**config.mk**
```make
export PLATFORM = asap7
export DESIGN_NAME = dmem_port_arbiter_flat
export DESIGN_NICKNAME = d
export VERILOG_FILES = /design/src/rtl/dmem_port_arbiter_if.sv /design/src/rtl/dmem_port_arbiter.sv /design/src/flat_wrapper.sv
export SDC_FILE = /design/constraint.sdc
export NUM_CORES = 1
export LEC_CHECK = 0
export BUFFER_PORTS_ARGS = -buffer_cell BUFx2_ASAP7_75t_R
export CORE_ASPECT_RATIO = 1.75
export CORE_MARGIN = 2.5
export CORE_UTILIZATION = 39
export CORNER = BC
export CTS_BUF_LIST = BUFx8_ASAP7_75t_R
export DETAILED_ROUTE_END_ITERATION = 8
export GPL_ROUTABILITY_DRIVEN = 0
export MAX_ROUTING_LAYER = M5
export PLACE_DENSITY = 0.89
export SYNTH_ARGS = -nofsm -noshare
export SYNTH_HDL_FRONTEND = slang
export SYNTH_SLANG_ARGS = --single-unit
```
**constraint.sdc**
```tcl
# times in ps, capacitances in fF
create_clock -name sysclk -period 220 [get_ports sysclk]
set_input_delay 11 -clock sysclk [delete_from_list [all_inputs] [get_ports sysclk]]
set_output_delay 11 -clock sysclk [all_outputs]
set_load 2 [all_outputs]
```
**src/rtl/dmem_port_arbiter_if.sv**
```systemverilog
// Bus bundle between the two memory requesters, the arbiter and the BRAM port.
// The slave modport is the arbiter's view; master is the requester/memory side.
interface dmem_port_arbiter_if #(
  parameter int ADDR_WIDTH = 12,
  parameter int DATA_WIDTH = 32
);
  localparam int BE_WIDTH = DATA_WIDTH / 8;

  logic                  p0_req;
  logic                  p0_we;
  logic [BE_WIDTH-1:0]   p0_be;
  logic [ADDR_WIDTH-1:0] p0_addr;
  logic [DATA_WIDTH-1:0] p0_wdata;
  logic                  p0_lock;
  logic                  p0_gnt;
  logic                  p0_rvalid;
  logic [DATA_WIDTH-1:0] p0_rdata;

  logic                  p1_req;
  logic                  p1_we;
  logic [BE_WIDTH-1:0]   p1_be;
  logic [ADDR_WIDTH-1:0] p1_addr;
  logic [DATA_WIDTH-1:0] p1_wdata;
  logic                  p1_lock;
  logic                  p1_gnt;
  logic                  p1_rvalid;
  logic [DATA_WIDTH-1:0] p1_rdata;

  logic [ADDR_WIDTH-1:0] mem_addr;
  logic [DATA_WIDTH-1:0] mem_wdata;
  logic [BE_WIDTH-1:0]   mem_byte_w_en;
  logic                  mem_r_en;
  logic [DATA_WIDTH-1:0] mem_rdata;
  logic                  lock_timeout;

  modport slave (
    input  p0_req, p0_we, p0_be, p0_addr, p0_wdata, p0_lock,
    output p0_gnt, p0_rvalid, p0_rdata,
    input  p1_req, p1_we, p1_be, p1_addr, p1_wdata, p1_lock,
    output p1_gnt, p1_rvalid, p1_rdata,
    output mem_addr, mem_wdata, mem_byte_w_en, mem_r_en, lock_timeout,
    input  mem_rdata
  );

  modport master (
    output p0_req, p0_we, p0_be, p0_addr, p0_wdata, p0_lock,
    input  p0_gnt, p0_rvalid, p0_rdata,
    output p1_req, p1_we, p1_be, p1_addr, p1_wdata, p1_lock,
    input  p1_gnt, p1_rvalid, p1_rdata,
    input  mem_addr, mem_wdata, mem_byte_w_en, mem_r_en, lock_timeout,
    output mem_rdata
  );
endinterface

```
**src/rtl/dmem_port_arbiter.sv**
```systemverilog
// Two-port round-robin arbiter for the data-memory BRAM port, with timed locks
// and a read-owner pipeline. Define DMEM_ARB_STATS_EN to add conflict/timeout counters.
module dmem_port_arbiter #(
  parameter int ADDR_WIDTH  = 12,
  parameter int DATA_WIDTH  = 32,
  parameter int MEM_LATENCY = 1,
  parameter int LOCK_MAX    = 16
) (
  input  logic                 sysclk,
  input  logic                 rst,
  dmem_port_arbiter_if.slave   bus
`ifdef DMEM_ARB_STATS_EN
  ,
  output logic [15:0]          conflict_cnt,
  output logic [15:0]          timeout_cnt
`endif
);
  localparam int BE_W = DATA_WIDTH / 8;

  localparam logic [1:0] ARB   = 2'd0;
  localparam logic [1:0] LOCK0 = 2'd1;
  localparam logic [1:0] LOCK1 = 2'd2;

  localparam logic [7:0] LOCK_LAST = 8'(LOCK_MAX - 1);

  logic [1:0] state_q, state_d;
  logic       rr_last_q, rr_last_d;
  logic [7:0] lock_cnt_q, lock_cnt_d;
  logic       timeout_q, timeout_d;

  logic [MEM_LATENCY-1:0] pv_q, pv_d;
  logic [MEM_LATENCY-1:0] po_q, po_d;

  logic                  gnt0, gnt1, accept, win, release_x;
  logic                  win_we, win_lock;
  logic [BE_W-1:0]       win_be;
  logic [ADDR_WIDTH-1:0] win_addr;
  logic [DATA_WIDTH-1:0] win_wdata;

  always_comb begin
    // NOTE: every combinational output gets a default first, so no path leaves it
    // unassigned and no latch is inferred.
    gnt0 = 1'b0;
    gnt1 = 1'b0;
    if (!rst) begin
      case (state_q)
        ARB: begin
          gnt0 = bus.p0_req && (!bus.p1_req || rr_last_q);
          gnt1 = bus.p1_req && (!bus.p0_req || !rr_last_q);
        end
        LOCK0:   gnt0 = bus.p0_req;
        LOCK1:   gnt1 = bus.p1_req;
        default: ;
      endcase
    end
  end

  assign accept    = gnt0 | gnt1;
  assign win       = gnt1;
  assign win_we    = win ? bus.p1_we    : bus.p0_we;
  assign win_lock  = win ? bus.p1_lock  : bus.p0_lock;
  assign win_be    = win ? bus.p1_be    : bus.p0_be;
  assign win_addr  = win ? bus.p1_addr  : bus.p0_addr;
  assign win_wdata = win ? bus.p1_wdata : bus.p0_wdata;

  assign bus.p0_gnt        = gnt0;
  assign bus.p1_gnt        = gnt1;
  assign bus.mem_addr      = accept ? win_addr : '0;
  assign bus.mem_wdata     = accept ? win_wdata : '0;
  assign bus.mem_byte_w_en = (accept && win_we) ? win_be : '0;
  assign bus.mem_r_en      = accept && !win_we;
  assign bus.lock_timeout  = timeout_q;

  always_comb begin
    state_d    = state_q;
    rr_last_d  = rr_last_q;
    lock_cnt_d = lock_cnt_q;
    timeout_d  = 1'b0;
    release_x  = 1'b0;
    if (accept) rr_last_d = win;
    case (state_q)
      ARB: begin
        if (accept && win_lock) begin
          state_d    = win ? LOCK1 : LOCK0;
          lock_cnt_d = '0;
        end
      end
      LOCK0, LOCK1: begin
        lock_cnt_d = lock_cnt_q + 8'd1;
        release_x  = accept && !win_lock;
        if (release_x) begin
          state_d = ARB;
        end else if (lock_cnt_q == LOCK_LAST) begin
          // Forced exit: hand the next tie to the port that was locked out.
          state_d   = ARB;
          timeout_d = 1'b1;
          rr_last_d = (state_q == LOCK1);
        end
      end
      default: state_d = ARB;
    endcase
  end

  always_comb begin
    pv_d    = pv_q;
    po_d    = po_q;
    pv_d[0] = accept && !win_we;
    po_d[0] = win;
    for (int i = 1; i < MEM_LATENCY; i++) begin
      pv_d[i] = pv_q[i-1];
      po_d[i] = po_q[i-1];
    end
  end

  // NOTE: sequential state uses non-blocking assignments only, so every register
  // samples the pre-edge value of every other register.
  always_ff @(posedge sysclk) begin
    if (rst) begin
      state_q    <= ARB;
      rr_last_q  <= 1'b1;
      lock_cnt_q <= '0;
      timeout_q  <= 1'b0;
      pv_q       <= '0;
      po_q       <= '0;
    end else begin
      state_q    <= state_d;
      rr_last_q  <= rr_last_d;
      lock_cnt_q <= lock_cnt_d;
      timeout_q  <= timeout_d;
      pv_q       <= pv_d;
      po_q       <= po_d;
    end
  end

  // Masking with rst keeps an in-flight read from surfacing during reset.
  assign bus.p0_rvalid = !rst && pv_q[MEM_LATENCY-1] && !po_q[MEM_LATENCY-1];
  assign bus.p1_rvalid = !rst && pv_q[MEM_LATENCY-1] &&  po_q[MEM_LATENCY-1];
  assign bus.p0_rdata  = bus.mem_rdata;
  assign bus.p1_rdata  = bus.mem_rdata;

`ifdef DMEM_ARB_STATS_EN
  always_ff @(posedge sysclk) begin
    if (rst) begin
      conflict_cnt <= '0;
      timeout_cnt  <= '0;
    end else begin
      if (bus.p0_req && bus.p1_req && conflict_cnt != 16'hFFFF)
        conflict_cnt <= conflict_cnt + 16'd1;
      if (timeout_q && timeout_cnt != 16'hFFFF)
        timeout_cnt <= timeout_cnt + 16'd1;
    end
  end
`endif
endmodule

```
**src/flat_wrapper.sv**
```systemverilog
// flat-port wrapper written by rule: the top's interface ports become plain ports
module dmem_port_arbiter_flat 
#(
  parameter int ADDR_WIDTH  = 12,
  parameter int DATA_WIDTH  = 32,
  parameter int MEM_LATENCY = 1,
  parameter int LOCK_MAX    = 16
)
  (sysclk, rst, bus_p0_req, bus_p0_we, bus_p0_be, bus_p0_addr, bus_p0_wdata, bus_p0_lock, bus_p0_gnt, bus_p0_rvalid, bus_p0_rdata, bus_p1_req, bus_p1_we, bus_p1_be, bus_p1_addr, bus_p1_wdata, bus_p1_lock, bus_p1_gnt, bus_p1_rvalid, bus_p1_rdata, bus_mem_addr, bus_mem_wdata, bus_mem_byte_w_en, bus_mem_r_en, bus_lock_timeout, bus_mem_rdata);
  dmem_port_arbiter_if #(.ADDR_WIDTH(ADDR_WIDTH), .DATA_WIDTH(DATA_WIDTH)) bus_i ();
  input  logic sysclk;
  input  logic rst;
  input wire logic [$bits(bus_i.p0_req)-1:0] bus_p0_req;
  input wire logic [$bits(bus_i.p0_we)-1:0] bus_p0_we;
  input wire logic [$bits(bus_i.p0_be)-1:0] bus_p0_be;
  input wire logic [$bits(bus_i.p0_addr)-1:0] bus_p0_addr;
  input wire logic [$bits(bus_i.p0_wdata)-1:0] bus_p0_wdata;
  input wire logic [$bits(bus_i.p0_lock)-1:0] bus_p0_lock;
  output wire logic [$bits(bus_i.p0_gnt)-1:0] bus_p0_gnt;
  output wire logic [$bits(bus_i.p0_rvalid)-1:0] bus_p0_rvalid;
  output wire logic [$bits(bus_i.p0_rdata)-1:0] bus_p0_rdata;
  input wire logic [$bits(bus_i.p1_req)-1:0] bus_p1_req;
  input wire logic [$bits(bus_i.p1_we)-1:0] bus_p1_we;
  input wire logic [$bits(bus_i.p1_be)-1:0] bus_p1_be;
  input wire logic [$bits(bus_i.p1_addr)-1:0] bus_p1_addr;
  input wire logic [$bits(bus_i.p1_wdata)-1:0] bus_p1_wdata;
  input wire logic [$bits(bus_i.p1_lock)-1:0] bus_p1_lock;
  output wire logic [$bits(bus_i.p1_gnt)-1:0] bus_p1_gnt;
  output wire logic [$bits(bus_i.p1_rvalid)-1:0] bus_p1_rvalid;
  output wire logic [$bits(bus_i.p1_rdata)-1:0] bus_p1_rdata;
  output wire logic [$bits(bus_i.mem_addr)-1:0] bus_mem_addr;
  output wire logic [$bits(bus_i.mem_wdata)-1:0] bus_mem_wdata;
  output wire logic [$bits(bus_i.mem_byte_w_en)-1:0] bus_mem_byte_w_en;
  output wire logic [$bits(bus_i.mem_r_en)-1:0] bus_mem_r_en;
  output wire logic [$bits(bus_i.lock_timeout)-1:0] bus_lock_timeout;
  input wire logic [$bits(bus_i.mem_rdata)-1:0] bus_mem_rdata;
  assign bus_i.p0_req = bus_p0_req;
  assign bus_i.p0_we = bus_p0_we;
  assign bus_i.p0_be = bus_p0_be;
  assign bus_i.p0_addr = bus_p0_addr;
  assign bus_i.p0_wdata = bus_p0_wdata;
  assign bus_i.p0_lock = bus_p0_lock;
  assign bus_p0_gnt = bus_i.p0_gnt;
  assign bus_p0_rvalid = bus_i.p0_rvalid;
  assign bus_p0_rdata = bus_i.p0_rdata;
  assign bus_i.p1_req = bus_p1_req;
  assign bus_i.p1_we = bus_p1_we;
  assign bus_i.p1_be = bus_p1_be;
  assign bus_i.p1_addr = bus_p1_addr;
  assign bus_i.p1_wdata = bus_p1_wdata;
  assign bus_i.p1_lock = bus_p1_lock;
  assign bus_p1_gnt = bus_i.p1_gnt;
  assign bus_p1_rvalid = bus_i.p1_rvalid;
  assign bus_p1_rdata = bus_i.p1_rdata;
  assign bus_mem_addr = bus_i.mem_addr;
  assign bus_mem_wdata = bus_i.mem_wdata;
  assign bus_mem_byte_w_en = bus_i.mem_byte_w_en;
  assign bus_mem_r_en = bus_i.mem_r_en;
  assign bus_lock_timeout = bus_i.lock_timeout;
  assign bus_i.mem_rdata = bus_mem_rdata;
  dmem_port_arbiter #(.ADDR_WIDTH(ADDR_WIDTH), .DATA_WIDTH(DATA_WIDTH), .MEM_LATENCY(MEM_LATENCY), .LOCK_MAX(LOCK_MAX)) u_core (.sysclk(sysclk), .rst(rst), .bus(bus_i));
endmodule
```
==> results of run 1 <==
final cells by class:
class / instances / area, sq um / share of cell area [%]
multi-input combinational: 193 / 20.1 / 48.2
timing repair buffer: 172 / 13.3 / 32.1
sequential: 14 / 4.08 / 9.82
tap: 86 / 2.51 / 6.03
inverter: 17 / 0.831 / 2.00
clock buffer: 4 / 0.700 / 1.68
timing repair inverter: 1 / 0.0583 / 0.140
report_power, final:
group | total (W) | switching (W) | internal, W
Sequential | 0.000108 | 0.00000445 | 0.000103
Clock | 0.000116 | 0.0000344 | 0.0000819
Combinational | 0.000253 | 0.000110 | 0.000143
worst max-delay path, delay by kind of cell, from the launching register on:
| family | cells | cell delay [ps] |
|---|---|---|
| AND/OR/NAND/NOR | 3 | 46 |
| buffers and inverters | 3 | 43 |
| AO/OA/AOI/OAI | 2 | 43 |
| flip-flops | 1 | 40 |
metrics by stage:
| stage | setup slack [ps] | hold slack, ps |
|---|---|---|
| after floorplan | 31.3 | 22.9 |
| after global placement | 12.4 | 22.1 |
| after detailed placement | 9.28 | 22.1 |
| after CTS | -0.0816 | 3.99 |
| after global routing | -5.62 | 4.74 |
| final | 0.253 | 4.54 |
state kept, by name, summed over array words and instances (netlist names):
register and flops:
u_core.bus.lock_timeout 1, u_core.lock_cnt_q 8, u_core.po_q 1, u_core.pv_q 1
u_core.rr_last_q 1, u_core.state_q 2
what timing repair did:
action	4_1_cts	5_1_grt
hold endpoints to repair	2	0
hold buffers	1	0
setup buffers	4	0
endpoints found under the setup margin	39	39
gates resized for setup	10	15
gates cloned	2	0
how the worst min path moves through the flow:
stage                 startpoint                                 to  slack [ps]  cells past startpoint
6_report             bus_p1_lock     u_core.state_q[1]$_SDFFE_PP0P_           5                      3
5_1_grt              bus_p1_lock     u_core.state_q[1]$_SDFFE_PP0P_           5                      3
4_1_cts                      rst  u_core.lock_cnt_q[6]$_SDFFE_PP0P_           4                      3
3_5_place_dp   bus_mem_rdata[23]                   bus_p0_rdata[23]          22                      0
3_3_place_gp   bus_mem_rdata[23]                   bus_p0_rdata[23]          22                      0
2_1_floorplan        bus_p1_lock     u_core.state_q[1]$_SDFFE_PP0P_          23                      2
cells by family after synthesis:
family | Yosys count | share of synthesized area (%)
flip-flops | 14 | 13.0
XOR/XNOR | 2 | 1.02
AO/OA/AOI/OAI | 77 | 26.2
AND/OR/NAND/NOR | 114 | 36.5
buffers and inverters | 101 | 23.4
layout by cell type, fill, tap and decap left out, types with 2 or more instances in the layout:
| master | n |
|---|---|
| BUFx8 | 4 |
| AO21x1 | 40 |
| AND2x4 | 21 |
| DFFHQNx1 | 14 |
| BUFx6f | 5 |
| AOI21x1 | 5 |
| INVx1 | 14 |
| AO221x1 | 3 |
| OR3x1 | 7 |
| NAND2x1 | 7 |
| AND2x2 | 50 |
| AND4x1 | 2 |
| BUFx4f | 2 |
| BUFx3 | 15 |
| NOR2x1 | 4 |
| BUFx2 | 149 |
| OR5x1 | 2 |
| INVx2 | 3 |
| OA21x2 | 9 |
| AND3x1 | 12 |
| AO22x1 | 11 |
| OR4x1 | 5 |
| OA211x2 | 3 |
layer usage:
layer	up-vias	global-route usage (%)	wire, um
M7	-	-	0
M6	0	-	0
M5	0	6.19	180
M4	179	3.57	147
M3	218	12.0	477
M2	1401	10.7	328
M1	1156	-	-
==> results.tsv, run 1 <==
metric	value	unit
clock slew at reported path FFs	10	ps
synth unique cells	35	
Via Count	2954	
ys async rst share	0	%
Die Span X	11.8	um
die area	199	sq um
most frequent cell after synthesis	BUFx2	
Initial Util	40.2	%
Final Max Slew Viols	0	
HP Class	in2reg	
crit path max fanout	11	
final setup fails	0	
Worst-Margin Slew	53.7	ps
clk sink count	14	
Hold Vio Cnt, Final	0	
Max stage delay on crit path	40	ps
Seq/Total Area, Yosys	13.0	%
Syn Nets	444	
total track usage	8.51	%
# DRC	0	
Post-Syn Area per Cell	0.102	sq um
vias per cell	6.07	
flop2flop setup slack	12	ps
global-route wire length before repair	1630	um
Worst Reg-to-Reg Cells	8	
CP Capture Type	output port	
crit path capture	bus_mem_addr[9]	
Post-DP Area	39.9	sq um
setup TNS	0	ps
Detailed Place HPWL	991	um
Die Y	16.9	um
CP startpoint kind	flop	
non-filler cells in the finished layout	487	
Crit-path slowest cell	DFFHQNx1	
Yosys warnings	1	
top cells by area, synth	BUFx2, AND2x2, DFFHQNx1	
LEAKAGE	28.4	nW
fin area	41.6	sq um
Area growth, synth to finish	32.0	%
core area	78.4	sq um
Max clock buf depth	2	
Setup Crit Path Kind	reg2out	
nets	538	
max frequency	4.55	GHz
top cells by count, synth	BUFx2, AND2x2, AO21x1, AND2x4, INVx1	
#FFs+latches synth	14	
Fill cells	427	
min Tclk post-route	220	ps
Antenna Violating Nets Remaining	0	
Final Total Pwr	0.000477	W
most frequent CP cell	AND2x2	
worst endpoint required time	209	ps
DR iter-0 viols	68	
grt total ovfl	0	
I/O pins	254	
top-area cell type share of the netlist area	17.8	%
Port Buffers	157	
H-tree levels	1	
Arrival @ worst endpoint	209	ps
crit path from	u_core.state_q[1]$_SDFFE_PP0P_	
post-synthesis instance total	308	
wire per inst	2.33	um
vias in the first global route	2938	
Placed Instances	477	
Ant. Diodes	0	
Reg2Reg Launch Point	u_core.state_q[1]$_SDFFE_PP0P_	
Slew headroom	83.2	%
Worst VDD drop	3.76	mV
largest net degree at the start of global routing	42	
most area-hungry cell type in the Yosys netlist	BUFx2	
Final Skew	1.24	ps
CTS tree	done	
status	finished clean	
top_reg_cell synth	DFFHQNx1	
Reg2Reg Capture Point	u_core.lock_cnt_q[5]$_SDFFE_PP0P_	
pwr/cell area	11500	mW/mm^2
Core Util, Final	53.1	%
Routed Wire Length	1130	um
DRT Pass-1 Iters	4	
TritonCTS buffer count	3	
row count	43	
Clock Latency Late Sink	33	ps
share of layout cells above drive strength 1	66.8	%
Root Buffer	BUFx8	
RSZ-0062 raised after global routing	true	
synthesized cell area	31.5	sq um
Final Cycle Share	99.9	%
number of max-cap violations	0	
CP Cell Sequence	AND2x4 -> AO211x2 -> INVx5 -> BUFx6f -> AND2x2 -> AO21x1 -> AND2x2 -> BUFx2	
(Power assumes the default switching activity.)
==> run 2: changes to the inputs <==
- CORE_UTILIZATION: 39 -> 38
- CTS_BUF_LIST: BUFx8_ASAP7_75t_R -> default
- PLACE_DENSITY: 0.89 -> 0.88
==> run 2 against run 1 <==
Net effect:
- the run now ends with setup timing unresolved
- sequential share of layout area fell by 0.67 points
- utilization rose by 3.4 points
- register-to-register slack improved by 5 ps
- setup slack got worse by 4.6 ps
- clock power fell by 34%
- fmax fell by 2.1%
- critical path type unchanged
- critical endpoint is now bus_mem_addr[11]
==> results.tsv, run 2 (synthesis gave the netlist of run 1 again) <==
metric	value	unit	change
status	complete, but fails checks		
failing checks	setup timing		
LEAKAGE	32.5	nW	+15%
global-route wire length before repair	1680	um	+2.7%
Via Count	3099		+4.9%
Placed Instances	476		-0.21%
worst endpoint required time	209	ps	about the same
most frequent cells in the layout	BUFx2, AO21x1, AND2x4, BUFx3, AND2x2		
CTS tree	done		
RSZ-0062 raised after global routing	true		
CP Cell Sequence	AND2x4 -> AO211x2 -> INVx5 -> BUFx12f -> AND2x4 -> AO21x1 -> AND2x2 -> BUFx3		
Antenna Violating Nets Remaining	0		unchanged
DR iter-0 viols	98		+44%
TritonCTS buffer count	3		unchanged
Arrival @ worst endpoint	213	ps	+5 ps
vias in the first global route	2939		+0.034%
Area growth, synth to finish	41.6	%	
nets	543		+0.93%
wire per inst	2.44	um	+4.9%
Worst Hold Path Cells	3		unchanged
Min-Delay Startpoint	bus_p1_lock		
cell family with most CP delay	simple AND/OR/NAND/NOR gates		
Worst-Margin Slew	48.0	ps	-5.70 ps
largest net degree at the start of global routing	42		unchanged
I/O pins	254		unchanged
Int Power	0.000318	W	-3.2%
Worst VDD drop	2.09	mV	-44%
Final Skew	1.33	ps	+0.0973 ps
Ant. Diodes	0		unchanged
logic gate share of total power	61.5	%	+8.5 points
Reg2Reg Launch Point	u_core.state_q[1]$_SDFFE_PP0P_		
number of max-cap violations	0		unchanged
min Tclk post-route	224	ps	+4.63 ps
total track usage	8.56	%	+0.045 points
DRT Pass-1 Iters	4		unchanged
Die Span X	11.9	um	+0.75%
CP startpoint kind	flop		
worst hold slack	0.258	ps	-4.28 ps
hold endpoint	u_core.state_q[1]$_SDFFE_PP0P_		
Port Buffers	157		unchanged
vias per cell	6.30		+3.8%
worst setup margin	-4.38	ps	-4.63 ps
Routed Wire Length	1200	um	+6.0%
share of layout cells above drive strength 1	67.5	%	+0.65 points
Clock Latency Late Sink	37	ps	+4 ps
Seq pwr share	22.5	%	about the same
Hold Vio Cnt, Final	0		unchanged
NetSw	0.000158	W	+6.0%
Final Max Slew Viols	0		unchanged
Root Buffer	BUFx4		
# hold bufs at CTS	0		-1
core area	79.0	sq um	+0.80%
commonest non-fill, non-tap cell in the layout	BUFx2		
Crit-path slowest cell	DFFHQNx1		
row count	43		unchanged
Final Total Pwr	0.000476	W	-0.30%
Buf/Inv on CP	3		unchanged
Largest register FFs	8		unchanged
largest registers	u_core.lock_cnt_q x8, u_core.state_q x2		
Max clock buf depth	2		unchanged
largest register by flop count	u_core.lock_cnt_q		
HP Class	in2reg		
crit path max fanout	8		-3
Fill cells	392		-8.2%
H-tree levels	1		unchanged
most frequent CP cell	AND2x4		
Initial Util	39.9	%	-0.32 points
setup TNS	-76.7	ps	-76.7 ps
max frequency	4.46	GHz	-2.1%
flop2flop setup slack	17	ps	+5 ps
Reg2Reg Capture Point	u_core.lock_cnt_q[1]$_SDFFE_PP0P_		
CP Capture Type	output port		
clk sink count	14		unchanged
Die Y	17.0	um	+0.92%
switching share of power	33.3	%	+2.0 points
grt total ovfl	0		unchanged
Detailed Place HPWL	985	um	-0.59%
Setup Crit Path Kind	reg2out		
Final Cycle Share	102	%	+2.1 points
pwr/cell area	10700	mW/mm^2	-7.1%
Slew headroom	85.0	%	+1.8 points
clock power share	16.0	%	-8.4 points
crit path from	u_core.state_q[1]$_SDFFE_PP0P_		
non-filler cells in the finished layout	492		+1.0%
# DRC	0		unchanged
clock slew at reported path FFs	14	ps	+4 ps
final setup fails	30		+30
die area	203	sq um	+1.7%
Max stage delay on crit path	42	ps	about the same
Worst Reg-to-Reg Cells	7		-1
## run 2: cell count changes in the layout (fill, tap and decap cells not counted), sizes merged
cell,delta
INV,-1
BUF,+6
## run 2: per-layer routing
layer  track usage (%)  share of wire, %  vias up  routed length, um
M1                   -                 -     1166                  -
M2                10.7                28     1488                340
M3                13.0                43      255                514
M4                3.12                13      190                156
M5                5.47                16        0                190
M6                   -                 0        0                  0
M7                   -                 0        -                  0
## run 2: timing repair
action | in CTS | in global routing
endpoints found under the setup margin | 39 | 49
gates resized for setup | 78 | 26
setup buffers | 4 | 3
cloned | 5 | 0
hold endpoints to repair | 0 | 0
pin swaps | 1 | 3
## run 2: how the worst max path moves through the flow
stage	endpoint	slack (ps)	depth (start not counted)
after floorplan	bus_mem_addr[0]	31	9
after global placement	bus_mem_addr[7]	27	6
after detailed placement	bus_mem_addr[10]	24	8
after CTS	bus_mem_wdata[15]	-4	8
after global routing	bus_mem_wdata[14]	-9	8
final	bus_mem_addr[11]	-4	8
## run 2: area by class of cell
cell class / count / area, sq um / share of cell area (%)
inverters: 17 / 0.831 / 1.86
flip-flops and latches: 14 / 4.08 / 9.15
repair buffers: 178 / 15.7 / 35.1
clock buffers: 4 / 0.423 / 0.948
well taps: 86 / 2.51 / 5.62
multi-input cells: 193 / 21.1 / 47.3
## run 2: power by group through the flow
stage | combinational (W) | clock [W] | sequential (W)
detailed placement | 0.000244 | 0 | 0.000110
global placement | 0.000241 | 0 | 0.000110
floorplan | 0.000201 | 0 | 0.000110
global route | 0.000303 | 0.0000786 | 0.000107
finish | 0.000293 | 0.0000763 | 0.000107
CTS | 0.000280 | 0.0000764 | 0.000107
## run 2: through the flow
step	instance area, sq um	setup slack [ps]	util (%)
2_1_floorplan	31.5	31.3	-
3_3_place_gp	39.8	26.7	50.4
3_5_place_dp	39.8	23.9	50.4
4_1_cts	43.3	-3.93	54.8
5_1_grt	44.6	-9.04	56.5
6_report	44.6	-4.38	56.5
## run 2: tightest hold or removal path: stages
cell and delay [ps]:
BUFx2 13, AND3x1 12, AO21x1 13
==> run 3: changes to the inputs <==
--- a/constraint.sdc
+++ b/constraint.sdc
@@ -4,2 +4,2 @@
 set_output_delay 11 -clock sysclk [all_outputs]
-set_load 2 [all_outputs]
+set_load 1 [all_outputs]
==> run 3 against run 2 <==
Net effect:
- the run still ends with setup timing unresolved
- global-route usage increased by 0.17 points
- total power fell by 1.8%
- via count down 0.19%
- sequential power about the same
- combinational power is 3% lower
- clock skew rose by 0.12 ps
- fmax shrank 0.48%
- cell area up 1.1%
- critical path depth unchanged
- final cell count rose by 0.61%
- wire length rose by 0.83%
- largest cell class unchanged
==> results.tsv, run 3 (synthesis gave the netlist of run 1 again) <==
metric	value	unit	change
status	complete, but fails checks		
failing checks	setup timing		
CTS tree	done		
Clock Latency Late Sink	37	ps	about the same
Arrival @ worst endpoint	214	ps	about the same
Final Cycle Share	102	%	+0.49 points
Initial Util	39.9	%	unchanged
Seq pwr share	23.0	%	+0.5 points
commonest non-fill, non-tap cell in the layout	BUFx2		
# DRC	0		unchanged
Worst-Margin Slew	43.1	ps	-4.87 ps
nets	546		+0.55%
final setup fails	38		+27%
Routed Wire Length	1210	um	+0.83%
RSZ-0062 raised after global routing	true		
switching share of power	32.0	%	-1.3 points
die area	203	sq um	unchanged
Placed Instances	476		unchanged
grt total ovfl	0		unchanged
core area	79.0	sq um	unchanged
share of layout cells above drive strength 1	68.0	%	+0.48 points
clock power share	16.3	%	+0.3 points
Area growth, synth to finish	43.1	%	
worst setup margin	-5.46	ps	-1.08 ps
Slew headroom	86.5	%	+1.5 points
Final Skew	1.45	ps	+0.118 ps
number of max-cap violations	0		unchanged
Port Buffers	157		unchanged
clock slew at reported path FFs	14	ps	about the same
row count	43		unchanged
min Tclk post-route	225	ps	+1.08 ps
NetSw	0.000149	W	-5.6%
Max clock buf depth	2		unchanged
Largest register FFs	8		unchanged
logic gate share of total power	60.8	%	-0.7 points
Max stage delay on crit path	41	ps	about the same
crit path max fanout	8		unchanged
Core Util, Final	57.1	%	+0.61 points
vias per cell	6.25		-0.80%
Die Span X	11.9	um	unchanged
Die Y	17.0	um	unchanged
DRT Pass-1 Iters	3		-1
pwr/cell area	10400	mW/mm^2	-2.9%
Ant. Diodes	0		unchanged
largest net degree at the start of global routing	39		-7.1%
Final Max Slew Viols	0		unchanged
Post-DP Area	39.8	sq um	-0.15%
CP Cell Sequence	AND2x4 -> AO211x2 -> INVx5 -> BUFx12f -> AND2x4 -> AO21x1 -> AND2x2 -> BUFx3		
Antenna Violating Nets Remaining	0		unchanged
vias in the first global route	2970		+1.1%
Root Buffer	BUFx4		
DR iter-0 viols	87		-11%
CP startpoint kind	flop		
fin area	45.1	sq um	+1.1%
Via Count	3093		-0.19%
Int Power	0.000318	W	about the same
max frequency	4.44	GHz	-0.48%
H-tree levels	1		unchanged
Fill cells	398		+1.5%
most frequent cells in the layout	BUFx2, AND2x4, AO21x1, BUFx3, AND2x2		
Setup Crit Path Kind	reg2out		
most frequent CP cell	AND2x4		
worst endpoint required time	209	ps	about the same
Worst VDD drop	2.00	mV	-4.0%
I/O pins	254		unchanged
flop2flop setup slack	10	ps	-7 ps
clk sink count	14		unchanged
wire per inst	2.45	um	+0.22%
TritonCTS buffer count	3		unchanged
Hold Vio Cnt, Final	0		unchanged
total track usage	8.73	%	+0.17 points
Detailed Place HPWL	989	um	+0.44%
LEAKAGE	33.1	nW	+1.8%
Crit-path slowest cell	DFFHQNx1		
CP Capture Type	output port		
non-filler cells in the finished layout	495		+0.61%
largest register by flop count	u_core.lock_cnt_q		
HP Class	in2reg		
largest registers	u_core.lock_cnt_q x8, u_core.state_q x2		
global-route wire length before repair	1700	um	+1.4%
-- run 3: path summary, 6_finish.rpt --
path,start,endpoint,cells after the start
min reg2reg,u_core.lock_cnt_q[7]$_SDFFE_PP0P_,u_core.lock_cnt_q[7]$_SDFFE_PP0P_,2
min,bus_p1_lock,u_core.state_q[1]$_SDFFE_PP0P_,3
max reg2reg,u_core.state_q[1]$_SDFFE_PP0P_,u_core.lock_cnt_q[5]$_SDFFE_PP0P_,8
max,u_core.state_q[1]$_SDFFE_PP0P_,bus_mem_wdata[8],8
-- run 3: cell type report --
class | count | area (sq um) | area share, %
multi-input cells | 193 | 21.5 | 47.6
repair buffers | 181 | 15.8 | 35.0
flip-flops and latches | 14 | 4.08 | 9.05
well taps | 86 | 2.51 | 5.56
inverters | 17 | 0.831 | 1.84
clock buffers | 4 | 0.423 | 0.938
-- run 3: per-stage QoR --
stage	hold slack (ps)	setup WS, ps	setup TNS, ps	total power (W)
finish	1.04	-5.46	-127	0.000467
global route	0.408	-11.4	-341	0.000481
floorplan	22.9	32.1	0	0.000291
detailed placement	22.0	22.1	0	0.000343
CTS	0.496	-5.30	-114	0.000456
global placement	22.0	24.1	0	0.000340
-- run 3: timing repair --
action	4_1_cts	5_1_grt
pin swaps	5	6
resized for setup	79	17
hold buffers	1	0
setup buffers	5	3
endpoints found under the setup margin	39	54
hold endpoints to repair	1	0
cloned	4	2
-- run 3: critical path: cells and delay by family, from the launching register on --
| kind | cells | cell delay, ps |
|---|---|---|
| flip-flops | 1 | 41 |
| AND/OR/NAND/NOR | 3 | 45 |
| buffers and inverters | 3 | 44 |
| AO/OA/AOI/OAI | 2 | 42 |
-- run 3: routing by layer --
layer / global-route usage (%) / wire, um
M2: 11.2 / 334
M3: 13.5 / 535
M4: 3.02 / 158
M5: 5.17 / 184
M6: - / 0
M7: - / 0
-- run 3: power by group through the flow --
stage | clock network (W) | logic (W) | registers, W
2_1_floorplan | 0 | 0.000181 | 0.000110
3_3_place_gp | 0 | 0.000230 | 0.000110
3_5_place_dp | 0 | 0.000233 | 0.000110
4_1_cts | 0.0000761 | 0.000272 | 0.000107
5_1_grt | 0.0000795 | 0.000294 | 0.000108
6_report | 0.0000759 | 0.000284 | 0.000107
